## config.mk

```make
export PLATFORM = asap7
export DESIGN_NAME = dzwiek_seq
export DESIGN_NICKNAME = d
export VERILOG_FILES = /design/src/rtl/dzwiek_seq.sv
export SDC_FILE = /design/constraint.sdc
export NUM_CORES = 1
export LEC_CHECK = 0
export ABC_AREA = 1
export BUFFER_PORTS_ARGS = -buffer_cell BUFx2_ASAP7_75t_R
export CAP_MARGIN = 20
export CORE_UTILIZATION = 55
export CORNER = TC
export DETAILED_ROUTE_END_ITERATION = 10
export GPL_TIMING_DRIVEN = 1
export PLACE_DENSITY = 0.75
export SLEW_MARGIN = 20
export SYNTH_ARGS = -nofsm -noshare
export SYNTH_HDL_FRONTEND = slang
export SYNTH_SLANG_ARGS = --single-unit
export TNS_END_PERCENT = 20
```

## constraint.sdc

```tcl
# times in ps, capacitances in fF
create_clock -name iCLK -period 1210 [get_ports iCLK]
set_input_delay 60.5 -clock iCLK [delete_from_list [all_inputs] [get_ports iCLK]]
set_output_delay 60.5 -clock iCLK [all_outputs]
set_load 1 [all_outputs]
```

## src/rtl/dzwiek_seq.sv

```systemverilog
// Square-wave tone sequencer: holds one table tone or steps through the table with a dwell per tone.
// Define DZW_GAP_EN to insert GAP_CYC silent cycles between sequenced tones.
module dzwiek_seq #(
  parameter int NUM_TONES = 4,
  parameter int IDX_W     = 2,
  parameter int DIV_W     = 20,
  parameter int DUR_W     = 26,
  parameter int GAP_CYC   = 1000
) (
  input  logic             iCLK,
  input  logic             iRST_N,
  input  logic             iEN,
  input  logic             iMODE,
  input  logic [IDX_W-1:0] iSEL,
  input  logic [DUR_W-1:0] iDWELL,
  input  logic             iWR,
  input  logic [IDX_W-1:0] iWADDR,
  input  logic [DIV_W-1:0] iWDATA,
  output logic             oSOUND,
  output logic [IDX_W-1:0] oIDX,
  output logic             oSTEP
);

`ifdef DZW_GAP_EN
  localparam bit GAP_ON = (GAP_CYC > 0);
`else
  localparam bit GAP_ON = 1'b0;
`endif
  localparam int GAP_W = (GAP_CYC > 1) ? $clog2(GAP_CYC) : 1;

  typedef enum logic [1:0] {S_IDLE, S_PLAY, S_GAP} state_t;

  state_t           r_state, w_nstate;
  logic [DIV_W-1:0] r_tab [NUM_TONES];
  logic [DIV_W-1:0] r_hact, r_hcnt, w_hnew;
  logic [DUR_W-1:0] r_dcnt;
  logic [GAP_W-1:0] r_gcnt;
  logic [IDX_W-1:0] r_idx, w_nidx;
  logic             r_sound, r_step;
  logic             w_start, w_dterm, w_gend, w_hwrap;

  assign w_dterm = (iDWELL != '0) && (r_dcnt == iDWELL - DUR_W'(1));
  assign w_gend  = (r_gcnt == GAP_W'(GAP_CYC - 1));
  assign w_hwrap = (r_hcnt == r_hact - DIV_W'(1));
  // A write landing on the entry being latched wins over the stored value.
  assign w_hnew  = (iWR && (iWADDR == w_nidx)) ? iWDATA : r_tab[w_nidx];

  always_comb begin
    w_nstate = r_state;
    w_start  = 1'b0;
    w_nidx   = r_idx;
    case (r_state)
      S_IDLE: begin
        if (iEN) begin
          w_start = 1'b1;
          w_nidx  = iMODE ? '0 : iSEL;
        end
      end
      S_PLAY: begin
        if (!iEN) begin
          w_nstate = S_IDLE;
        end else if (!iMODE) begin
          if (iSEL != r_idx) begin
            w_start = 1'b1;
            w_nidx  = iSEL;
          end
        end else if (w_dterm) begin
          if (GAP_ON) begin
            w_nstate = S_GAP;
          end else begin
            w_start = 1'b1;
            w_nidx  = r_idx + 1'b1;
          end
        end
      end
      S_GAP: begin
        if (!iEN) begin
          w_nstate = S_IDLE;
        end else if (!iMODE) begin
          w_start = 1'b1;
          w_nidx  = iSEL;
        end else if (w_gend) begin
          w_start = 1'b1;
          w_nidx  = r_idx + 1'b1;
        end
      end
      default: w_nstate = S_IDLE;
    endcase
    if (w_start) w_nstate = S_PLAY;
  end

  always_ff @(posedge iCLK or negedge iRST_N) begin
    if (!iRST_N) begin
      r_state <= S_IDLE;
      r_idx   <= '0;
      r_hact  <= '0;
      r_hcnt  <= '0;
      r_dcnt  <= '0;
      r_gcnt  <= '0;
      r_sound <= 1'b0;
      r_step  <= 1'b0;
      for (int i = 0; i < NUM_TONES; i++) r_tab[i] <= '0;
    end else begin
      r_state <= w_nstate;
      r_step  <= w_start;
      if (iWR) r_tab[iWADDR] <= iWDATA;
      r_gcnt <= ((r_state == S_GAP) && (w_nstate == S_GAP)) ? r_gcnt + 1'b1 : '0;
      if ((w_nstate != S_PLAY) || w_start) begin
        r_hcnt  <= '0;
        r_dcnt  <= '0;
        r_sound <= 1'b0;
        if (w_start) begin
          r_idx  <= w_nidx;
          r_hact <= w_hnew;
        end else if (w_nstate == S_IDLE) begin
          r_idx <= '0;
        end
      end else begin
        // Zero half-period means a silent tone with the counter parked.
        if (r_hact == '0) begin
          r_hcnt  <= '0;
          r_sound <= 1'b0;
        end else if (w_hwrap) begin
          r_hcnt  <= '0;
          r_sound <= ~r_sound;
        end else begin
          r_hcnt <= r_hcnt + 1'b1;
        end
        r_dcnt <= iMODE ? r_dcnt + 1'b1 : '0;
      end
    end
  end

  assign oSOUND = r_sound;
  assign oIDX   = r_idx;
  assign oSTEP  = r_step;

endmodule

```

==> results by group, run 1 <==
Global routing
  – Gr ovfl total: 0
  – Largest net degree at the start of global routing: 91
  – First-pass GRT wire length: 5057 um
  – Number of global-route vias before repair: 10,830
  – Tot GR Track Use: 9.949%

Synthesis
  – Area contributors post-synth: DFFASRHQNx1 (36%), NOR2x1 (13%), NAND2x1 (8.4%)
  – Yosys top cell area share: 35.63%
  – Synth Flop Type: DFFASRHQNx1
  – Ys Warns: 1
  – Asr flop ratio synth: 100.0%
  – Synthesized flop and latch total: 162
  – Synthesized area: 172.4 sq um
  – Cells after Synth: 1,303
  – Yosys cell types: 35
  – Top cell type by total area after synthesis: DFFASRHQNx1
  – Seq/Total Area, Yosys: 35.63%
  – Post-Syn Area per Cell: 0.1323 sq um

Setup path
  – RR Startpoint: r_dcnt[1]
  – Setup CP Type: input port to flop
  – CP Cell Sequence: BUFx2, NOR2x1, NAND2x2, NOR2x2, NAND2x2, XNOR2x2, INVx1, NOR2x1, NAND3x1, NOR2x1, NAND3x1, AOI21x1, OAI21x1, BUFx3, NAND2x1, AOI21x1, NAND2x1, INVx2, NOR2x1, OAI21x1
  – Critical Path Max Stage Delay: 74 ps
  – Setup slack, reg-to-reg: 611 ps
  – Most Frequent Cell on Critical Path: NOR2x1
  – Reg-to-reg endpoint: r_hact[4]
  – Crit path DAT: 696 ps
  – CP startpoint kind: input port
  – Critical Path End Type: flop
  – Req. time, crit path: 1270 ps
  – Max FO, Critical Path: 41
  – CP max stage cell: BUFx3
  – Worst Reg2Reg Path Length in Cells: 19

Routing
  – First drt pass iteration count: 4
  – DRT iter0 DRCs: 234
  – DRC viols: 0
  – Routed wire length: 3059 um
  – Avg WL per Cell: 1.824 um
  – Via count: 11,200
  – Antenna-violating nets left: 0
  – Vias per inst: 6.676

Run
  – Max cap viols: 0

Clock network
  – CTS resizes: 0
  – Worst-skew pair later-pin latency: 88 ps
  – Total setup buffers inserted after CTS: 0
  – Cts hold-fix bufs: 14
  – Worst-path clk slew: 17 ps
  – Root buf cell: BUFx4
  – H-tree depth: 4
  – Inserted Clock Buffers: 17
  – CTS tree: built
  – CTS max path bufs: 2
  – # clock sinks: 162

Timing
  – Fin Clk Skew: 6.437 ps
  – Period utilisation layout: 52.59%
  – Setup TNS: 0 ps
  – RSZ-0062 raised after global routing: false
  – Max-slew violations: 0
  – Maximum operating frequency: 1.572 GHz
  – Worst slew margin: 27.26%
  – Slew @ Worst Pin: 232.8 ps
  – Final hold vios: 0
  – Setup Viol. Count Final: 0
  – Fin crit period: 636.3 ps

Die
  – Die W: 19.70 um
  – Height of the die: 19.70 um
  – Die area: 388.2 sq um
  – Row count: 65
  – Starting Density: 55.62%
  – IO Pins: 59
  – Core Area: 309.9 sq um

Power
  – PD cells: 2315 nW/um^2
  – Leakage power: 123.5 nW
  – Maximum VDD drop: 0.9366 mV

Placed design
  – GPL Wtd Cong: 0.5631
  – Port bufs: 58
  – Dpl cell area: 184.4 sq um
  – Placed wire-length estimate: 2231 um

Layout
  – Final #Nets: 1,589
  – Fraction of layout cells with a size suffix above 1: 20.36%
  – Most common cell after layout, fill and taps aside: NOR2x1
  – Area growth, synth to finish: 11.78%
  – Fillers: 1,669
  – Most frequent cells in the layout: NOR2x1 (248), NAND2x1 (166), DFFASRHQNx1 (162), TIEHIx1 (162), INVx1 (141)
  – Inserted Diodes: 0
  – Final Cell Area: 192.6 sq um

Worst hold path
  – Hold path endpoint: r_tab[54]
  – Min-Delay Path Class: input port to flop
  – Worst hold start: iWDATA[14]
  – Worst hold path cell count: 2

Outcome
  – Outcome: finished, final reports clean
[layer usage]
layer / GRT usage [%] / up-vias / part of all wire [%] / wire length [um]
M2: 21.61 / 6269 / 36 / 1113
M7: 0 / - / 0 / 0
M4: 2.841 / 45 / 8.4 / 256
M1: - / 4427 / - / -
M6: 0 / 0 / 0 / 0
M5: 1.849 / 0 / 1.4 / 44
M3: 21.86 / 454 / 54 / 1644
[power breakdown]
part           internal, W  leakage, nW  switching, W
sequential        0.000143         26.3     0.0000188
combinational    0.0000657         89.9     0.0000769
clock            0.0000737         7.38     0.0000675
total             0.000283          124      0.000163
[how the worst max path moves through the flow]
stage	slack (ps)	end	cells past startpoint	from
floorplan	677	r_hact[10]	17	iDWELL[1]
global placement	336	r_hact[9]	20	iDWELL[2]
detailed placement	315	r_hact[12]	20	iDWELL[2]
CTS	402	r_hact[4]	20	iDWELL[2]
global route	549	r_hact[4]	20	iDWELL[2]
finish	574	r_hact[4]	20	iDWELL[2]
[synth_stat cells, types with 2 or more instances]
| library cell | count |
|---|---|
| OAI21x1 | 104 |
| AOI21x1 | 29 |
| NOR2x1 | 248 |
| BUFx6f | 2 |
| NAND3x1 | 39 |
| BUFx12f | 2 |
| AND3x1 | 51 |
| AND4x1 | 2 |
| AO21x1 | 77 |
| OR3x1 | 20 |
| DFFASRHQNx1 | 162 |
| NAND2x2 | 5 |
| NOR2x2 | 24 |
| NAND2x1 | 166 |
| INVx2 | 2 |
| NOR3x1 | 21 |
| OR2x2 | 11 |
| OR4x1 | 3 |
| XOR2x2 | 68 |
| BUFx2 | 31 |
| AND5x1 | 2 |
| INVx1 | 142 |
| AO22x1 | 3 |
| XNOR2x2 | 18 |
| BUFx3 | 7 |
| AND2x2 | 29 |
| OA21x2 | 27 |
[worst max-delay path: cells and delay by family]
kind                   cells  cell delay, ps
AO/OA/AOI/OAI              4              63
XOR/XNOR                   1              46
buffers and inverters      4             182
AND/OR/NAND/NOR           11             327
[sequential cells by signal, indices dropped and copies added, names as in the netlist]
register / count
oIDX: 2
r_gcnt: 10
r_hact: 20
r_hcnt: 20
r_tab: 80
r_dcnt: 26
oSOUND: 1
oSTEP: 1
r_state: 2
[metrics by stage]
step                instances  util [%]   power, W  setup WS [ps]  hold WS [ps]
floorplan                1464         -  0.0002855          676.7         39.34
finish                   1677     62.16  0.0004460          573.7         6.023
CTS                      1664     61.57  0.0004466          402.1        0.1612
global route             1677     62.16  0.0004613          548.9        0.8477
detailed placement       1618     59.51  0.0003048          314.8         69.48
global placement         1618     59.51  0.0003031          336.0         69.50
[cell families (layout without fill, tap and decap cells)]
kind of cell    after synthesis  after routing  synth area share [%]
other cells                   1            162               0.02538
compound gates              241            241                 14.80
xor+xnor                     87             87                 8.104
flops                       162            162                 35.63
simple gates                625            625                 35.56
buf+inv                     187            270                 5.879
[cell type report]
type / instances / area [sq um] / share of cell area [%]
inverter: 144 / 6.342 / 3.292
clock inverter: 12 / 1.385 / 0.7190
timing repair buffer: 94 / 7.888 / 4.094
multi-input combinational: 953 / 100.8 / 52.30
tie: 162 / 7.086 / 3.678
sequential: 162 / 61.41 / 31.88
tap: 130 / 3.791 / 1.968
clock buffer: 20 / 3.980 / 2.066
(Power assumes the default switching activity.)
==> inputs of run 2 (changes only) <==
==> constraint.sdc (replaced) <==
# times in ps, capacitances in fF
create_clock -name iCLK -period 630 [get_ports iCLK]
set_input_delay 31.5 -clock iCLK [delete_from_list [all_inputs] [get_ports iCLK]]
set_output_delay 31.5 -clock iCLK [all_outputs]
set_load 1 [all_outputs]
==> run 2 against run 1 <==
Compared with the run above: utilization is 0.87 points higher; wire length is 0.26% lower; count of clock-buffer cells in the layout is 1 higher; global-route usage is 0.099 points higher; first-iteration DRC count is 14% lower; hold slack worse by 1.5 ps; design area is 1.4% higher; clock power is 84% higher; via count is 1.1% higher; critical endpoint is now r_hcnt[18]; largest cell class unchanged.
==> results by group, run 2 (synthesized netlist as in run 1, its figures left out) <==
Outcome
  – Outcome: finished, final reports clean

Placed design
  – Placed wire-length estimate: 2261 um
  – GPL Wtd Cong: 0.5952
  – Port bufs: 58

Timing
  – Worst slew margin: 41.74%
  – Setup TNS: 0 ps
  – Setup Viol. Count Final: 0
  – Fin crit period: 579.7 ps
  – Maximum operating frequency: 1.725 GHz
  – Slew @ Worst Pin: 186.4 ps
  – Fin Clk Skew: 6.244 ps
  – Final hold vios: 0
  – Max-slew violations: 0
  – RSZ-0062 raised after global routing: false
  – Period utilisation layout: 92.02%

Clock network
  – Root buf cell: BUFx4
  – Inserted Clock Buffers: 17
  – CTS tree: built
  – Cts hold-fix bufs: 45
  – Worst-skew pair later-pin latency: 88 ps
  – Worst-path clk slew: 18 ps
  – CTS max path bufs: 2
  – # clock sinks: 162
  – CTS resizes: 0
  – Total setup buffers inserted after CTS: 0
  – H-tree depth: 4

Die
  – Die W: 19.70 um
  – Row count: 65
  – Height of the die: 19.70 um
  – Core Area: 309.9 sq um
  – IO Pins: 59
  – Starting Density: 55.62%
  – Die area: 388.2 sq um

Routing
  – M3 wire length: 1613 um
  – Avg WL per Cell: 1.781 um
  – Via count: 11,320
  – Vias per inst: 6.608
  – M2 WL: 1131 um
  – DRC viols: 0
  – M4 wire len: 254 um
  – Routed wire length: 3051 um
  – First drt pass iteration count: 4
  – DRT iter0 DRCs: 201
  – Antenna-violating nets left: 0

Layout
  – Fraction of layout cells with a size suffix above 1: 22.11%
  – Inserted Diodes: 0
  – Most common cell after layout, fill and taps aside: NOR2x1
  – Biggest register: r_tab
  – Area growth, synth to finish: 13.34%
  – Most frequent cells in the layout: NOR2x1 (248), NAND2x1 (166), DFFASRHQNx1 (162), TIEHIx1 (162), INVx1 (142)
  – Max reg flops: 80
  – Biggest regs: r_tab x80, r_dcnt x26
  – Final #Nets: 1,625

Global routing
  – Number of global-route vias before repair: 10,680
  – Gr ovfl total: 0
  – Tot GR Track Use: 10.05%
  – First-pass GRT wire length: 5078 um
  – Largest net degree at the start of global routing: 95

Setup path
  – Crit path DAT: 646 ps
  – RR Startpoint: r_hact[0]
  – Max FO, Critical Path: 11
  – Critical path origin: r_hact[0]
  – CP startpoint kind: flop
  – Reg-to-reg endpoint: r_hcnt[18]
  – Req. time, crit path: 696 ps
  – Setup CP Type: flop to flop
  – Critical Path End Type: flop
  – Worst Reg2Reg Path Length in Cells: 17
  – Setup slack, reg-to-reg: 50 ps

Power
  – PD cells: 4343 nW/um^2
  – Leakage power: 127.0 nW
  – Total power: 0.0008484 W
  – Maximum VDD drop: 1.838 mV

Run
  – Max cap viols: 0

Worst hold path
  – Min-Delay Path Class: input port to asynchronous set/reset pin
[run 2: cell types whose count changed in the layout (fill, tap and decap cells not counted), moves of 2 or more]
cell,previous run,this run
BUFx2,80,106
BUFx8,0,3
INVx6,3,1
BUFx3,9,15
BUFx10,19,16
INVx3,3,5
INVx5,2,0
BUFx6f,2,7
[run 2: cell type report]
cell class	instances	area, sq um
clock buffers	21	3.966
clock inverters	11	1.152
fillers	1703	114.6
inverters	144	6.328
multi-input cells	953	100.8
flip-flops and latches	162	61.41
well taps	130	3.791
tie cells	162	7.086
repair buffers	130	10.85
[run 2: worst max-delay path, cell delays in order, from the launching register on]
cell         delay [ps]
DFFASRHQNx1          70
NAND2x1              30
NOR2x1               24
AND3x1               25
NAND2x1              20
NOR2x1               29
NAND3x1              38
NOR3x1               42
NAND3x1              37
XOR2x2               34
XOR2x2               33
NOR2x1               14
INVx1                13
NOR2x1               17
AOI21x1              25
NAND2x2              43
BUFx3                45
NOR2x2               12
[run 2: through the flow]
stage	cells	setup WS [ps]	hold slack (ps)	cell area, sq um	util, %
5_1_grt	1713	25.42	0.1227	195.3	63.03
6_report	1713	50.26	4.516	195.3	63.03
3_5_place_dp	1631	53.40	63.60	186.0	60.01
4_1_cts	1708	52.52	2.745	194.4	62.72
2_1_floorplan	1464	125.7	10.34	179.4	-
3_3_place_gp	1629	60.87	64.12	185.7	59.92
[run 2: worst max-delay path by stage]
stage / to / slack [ps] / cells past startpoint
floorplan: r_hact[10] / 126 / 17
global placement: r_hcnt[7] / 61 / 18
detailed placement: r_hcnt[9] / 53 / 18
CTS: r_hcnt[9] / 53 / 17
global route: r_hcnt[18] / 25 / 17
finish: r_hcnt[18] / 50 / 17
[run 2: layer usage]
metal | part of all wire (%) | global-route usage, % | vias to the layer above
M7 | 0 | 0 | -
M6 | 0 | 0 | 0
M5 | 1.7 | 1.817 | 0
M4 | 8.3 | 2.791 | 52
M3 | 53 | 21.62 | 490
M2 | 37 | 22.49 | 6279
M1 | - | - | 4498
[run 2: where the power goes]
| part | switching (W) | internal [W] |
|---|---|---|
| clock | 0.000123 | 0.000136 |
| sequential | 0.0000360 | 0.000275 |
| combinational | 0.000149 | 0.000129 |
==> inputs of run 3 (changes only) <==
==> constraint.sdc (replaced) <==
# times in ps, capacitances in fF
create_clock -name iCLK -period 750 [get_ports iCLK]
set_input_delay 37.5 -clock iCLK [delete_from_list [all_inputs] [get_ports iCLK]]
set_output_delay 37.5 -clock iCLK [all_outputs]
set_load 1 [all_outputs]
==> run 3 against run 2 <==
Compared with the run above: global-route usage is essentially flat; critical path depth shrank 1; sequential share of layout area grew 0.25 points; wire length grew 0.52%; sequential cell count unchanged; highest routed layer is now M7; hold slack improved by 8.4 ps; via count decreased by 0.73%; clock skew increased by 0.64 ps; utilization down 0.50 points; design area is 0.79% lower; register-to-register slack better by 110 ps; worst setup slack improved by 110 ps.
==> results by group, run 3 (synthesized netlist as in run 1, its figures left out) <==
Die
  – Die area: 388.2 sq um
  – Die W: 19.70 um
  – Row count: 65
  – Height of the die: 19.70 um
  – Starting Density: 55.62%
  – IO Pins: 59
  – Core Area: 309.9 sq um

Routing
  – DRT iter0 DRCs: 165
  – DRC viols: 0
  – Vias per inst: 6.602
  – Via count: 11,240
  – Antenna-violating nets left: 0
  – First drt pass iteration count: 4
  – Avg WL per Cell: 1.802 um
  – Routed wire length: 3067 um

Clock network
  – CTS max path bufs: 2
  – CTS tree: built
  – CTS resizes: 0
  – H-tree depth: 4
  – Root buf cell: BUFx4
  – Worst-path clk slew: 18 ps
  – # clock sinks: 162
  – Worst-skew pair later-pin latency: 88 ps
  – Inserted Clock Buffers: 17

Placed design
  – GPL Wtd Cong: 0.5643
  – Placed wire-length estimate: 2233 um
  – Port bufs: 58

Layout
  – Fraction of layout cells with a size suffix above 1: 21.56%
  – Biggest register: r_tab
  – Inserted Diodes: 0
  – Final #Nets: 1,614
  – Final core occ: 62.54%
  – Area growth, synth to finish: 12.44%
  – Max reg flops: 80
  – Biggest regs: r_tab x80, r_dcnt x26
  – Most frequent cells in the layout: NOR2x1 (248), NAND2x1 (166), DFFASRHQNx1 (162), TIEHIx1 (162), INVx1 (142)
  – Most common cell after layout, fill and taps aside: NOR2x1

Power
  – Logic pwr share: 31.9%
  – Leakage power: 123.9 nW
  – Switching share of power: 36.36%
  – Total power: 0.0007238 W
  – NetSw: 0.0002631 W
  – PD cells: 3735 nW/um^2
  – Reg power frac: 36.1%
  – Cell Int Power: 0.0004605 W
  – Maximum VDD drop: 1.945 mV
  – Clock power share: 32.0%

Timing
  – Fin Clk Skew: 6.881 ps
  – Final hold vios: 0
  – Worst slew margin: 32.89%
  – RSZ-0062 raised after global routing: false
  – Setup Viol. Count Final: 0
  – Max-slew violations: 0
  – Period utilisation layout: 78.01%
  – Maximum operating frequency: 1.709 GHz
  – Setup TNS: 0 ps
  – Fin crit period: 585.1 ps
  – Slew @ Worst Pin: 214.7 ps
  – Fin Hold WS: 12.92 ps

Setup path
  – Worst Reg2Reg Path Length in Cells: 16
  – Setup slack, reg-to-reg: 165 ps
  – Setup CP Type: flop to flop
  – Max FO, Critical Path: 20
  – Critical path origin: r_hact[1]
  – CP startpoint kind: flop
  – Crit path max-delay family: simple AND/OR/NAND/NOR gates
  – Critical Path End Type: flop
  – CP max stage cell: NAND2x2
  – CP Depth: 16
  – Critical Path Max Stage Delay: 98 ps
  – Most Frequent Cell on Critical Path: NOR2x1
  – Crit path DAT: 660 ps
  – Setup crit end: r_hcnt[19]
  – Req. time, crit path: 824 ps
  – RR Startpoint: r_hact[1]
  – CP Buf/Inv Count: 1
  – CP Cell Sequence: NAND2x1, NOR2x1, AND3x1, NAND2x1, NOR2x1, NAND3x1, NOR3x1, NAND3x1, XOR2x2, XOR2x2, NOR2x1, INVx1, NOR2x1, AOI21x1, NAND2x2, NOR2x2
  – Reg-to-reg endpoint: r_hcnt[19]

Global routing
  – Grt M4 use: 2.649%
  – Number of global-route vias before repair: 10,790
  – Gr ovfl total: 0
  – Grt M3 use: 22.40%
  – Tot GR Track Use: 10.02%
  – First-pass GRT wire length: 5102 um
  – Largest net degree at the start of global routing: 93
  – Most used routing layer: M3
  – M2 Use GR: 21.76%

Worst hold path
  – Min-Delay Path Class: input port to flop

Run
  – Max cap viols: 0

Outcome
  – Outcome: finished, final reports clean
[run 3: how the worst min path moves through the flow]
| stage | to | cells past startpoint | from | slack (ps) |
|---|---|---|---|---|
| floorplan | oIDX[0] | 0 | iRST_N | 16 |
| global placement | r_gcnt[0] | 1 | r_gcnt[0] | 70 |
| detailed placement | r_gcnt[0] | 1 | r_gcnt[0] | 70 |
| CTS | r_dcnt[18] | 2 | iRST_N | 0.3 |
| global route | r_tab[35] | 4 | iWDATA[15] | 7 |
| finish | r_tab[10] | 4 | iWDATA[10] | 13 |
[run 3: tightest hold or removal path, stage by stage]
cell    delay, ps
BUFx2          15
BUFx2          17
BUFx2          22
AO21x1         23
[run 3: power by group through the flow]
stage / Combinational, W / Sequential, W / Clock, W
detailed placement: 0.000226 / 0.000266 / 0
global placement: 0.000223 / 0.000265 / 0
global route: 0.000243 / 0.000263 / 0.000242
finish: 0.000231 / 0.000261 / 0.000232
floorplan: 0.000199 / 0.000262 / 0
CTS: 0.000231 / 0.000261 / 0.000234
[run 3: through the flow]
stage	std cells	instance area (sq um)	worst slack [ps]
2_1_floorplan	1464	179.4	239.7
3_3_place_gp	1620	184.7	143.0
3_5_place_dp	1620	184.7	129.9
4_1_cts	1701	193.7	164.7
5_1_grt	1702	193.8	142.9
6_report	1702	193.8	164.9
[run 3: timing repair]
action | 4_1_cts | 5_1_grt
endpoints found under the setup margin | 0 | 0
hold buffers | 49 | 1
setup buffers | 0 | 0
endpoints found under the hold margin | 172 | 14
[run 3: layout make-up]
class	count	area [sq um]
clock inverter	11	1.341
inverter	144	6.328
multi-input combinational	953	100.8
tap	130	3.791
timing repair buffer	119	8.923
sequential	162	61.41
tie	162	7.086
fill	1687	116.1
clock buffer	21	4.155
[run 3: per-layer routing]
layer	wire length (um)	part of all wire, %
M3	1657	54
M5	42	1.4
M4	245	8.0
M2	1121	37
M6	0	0
M7	1	0.033
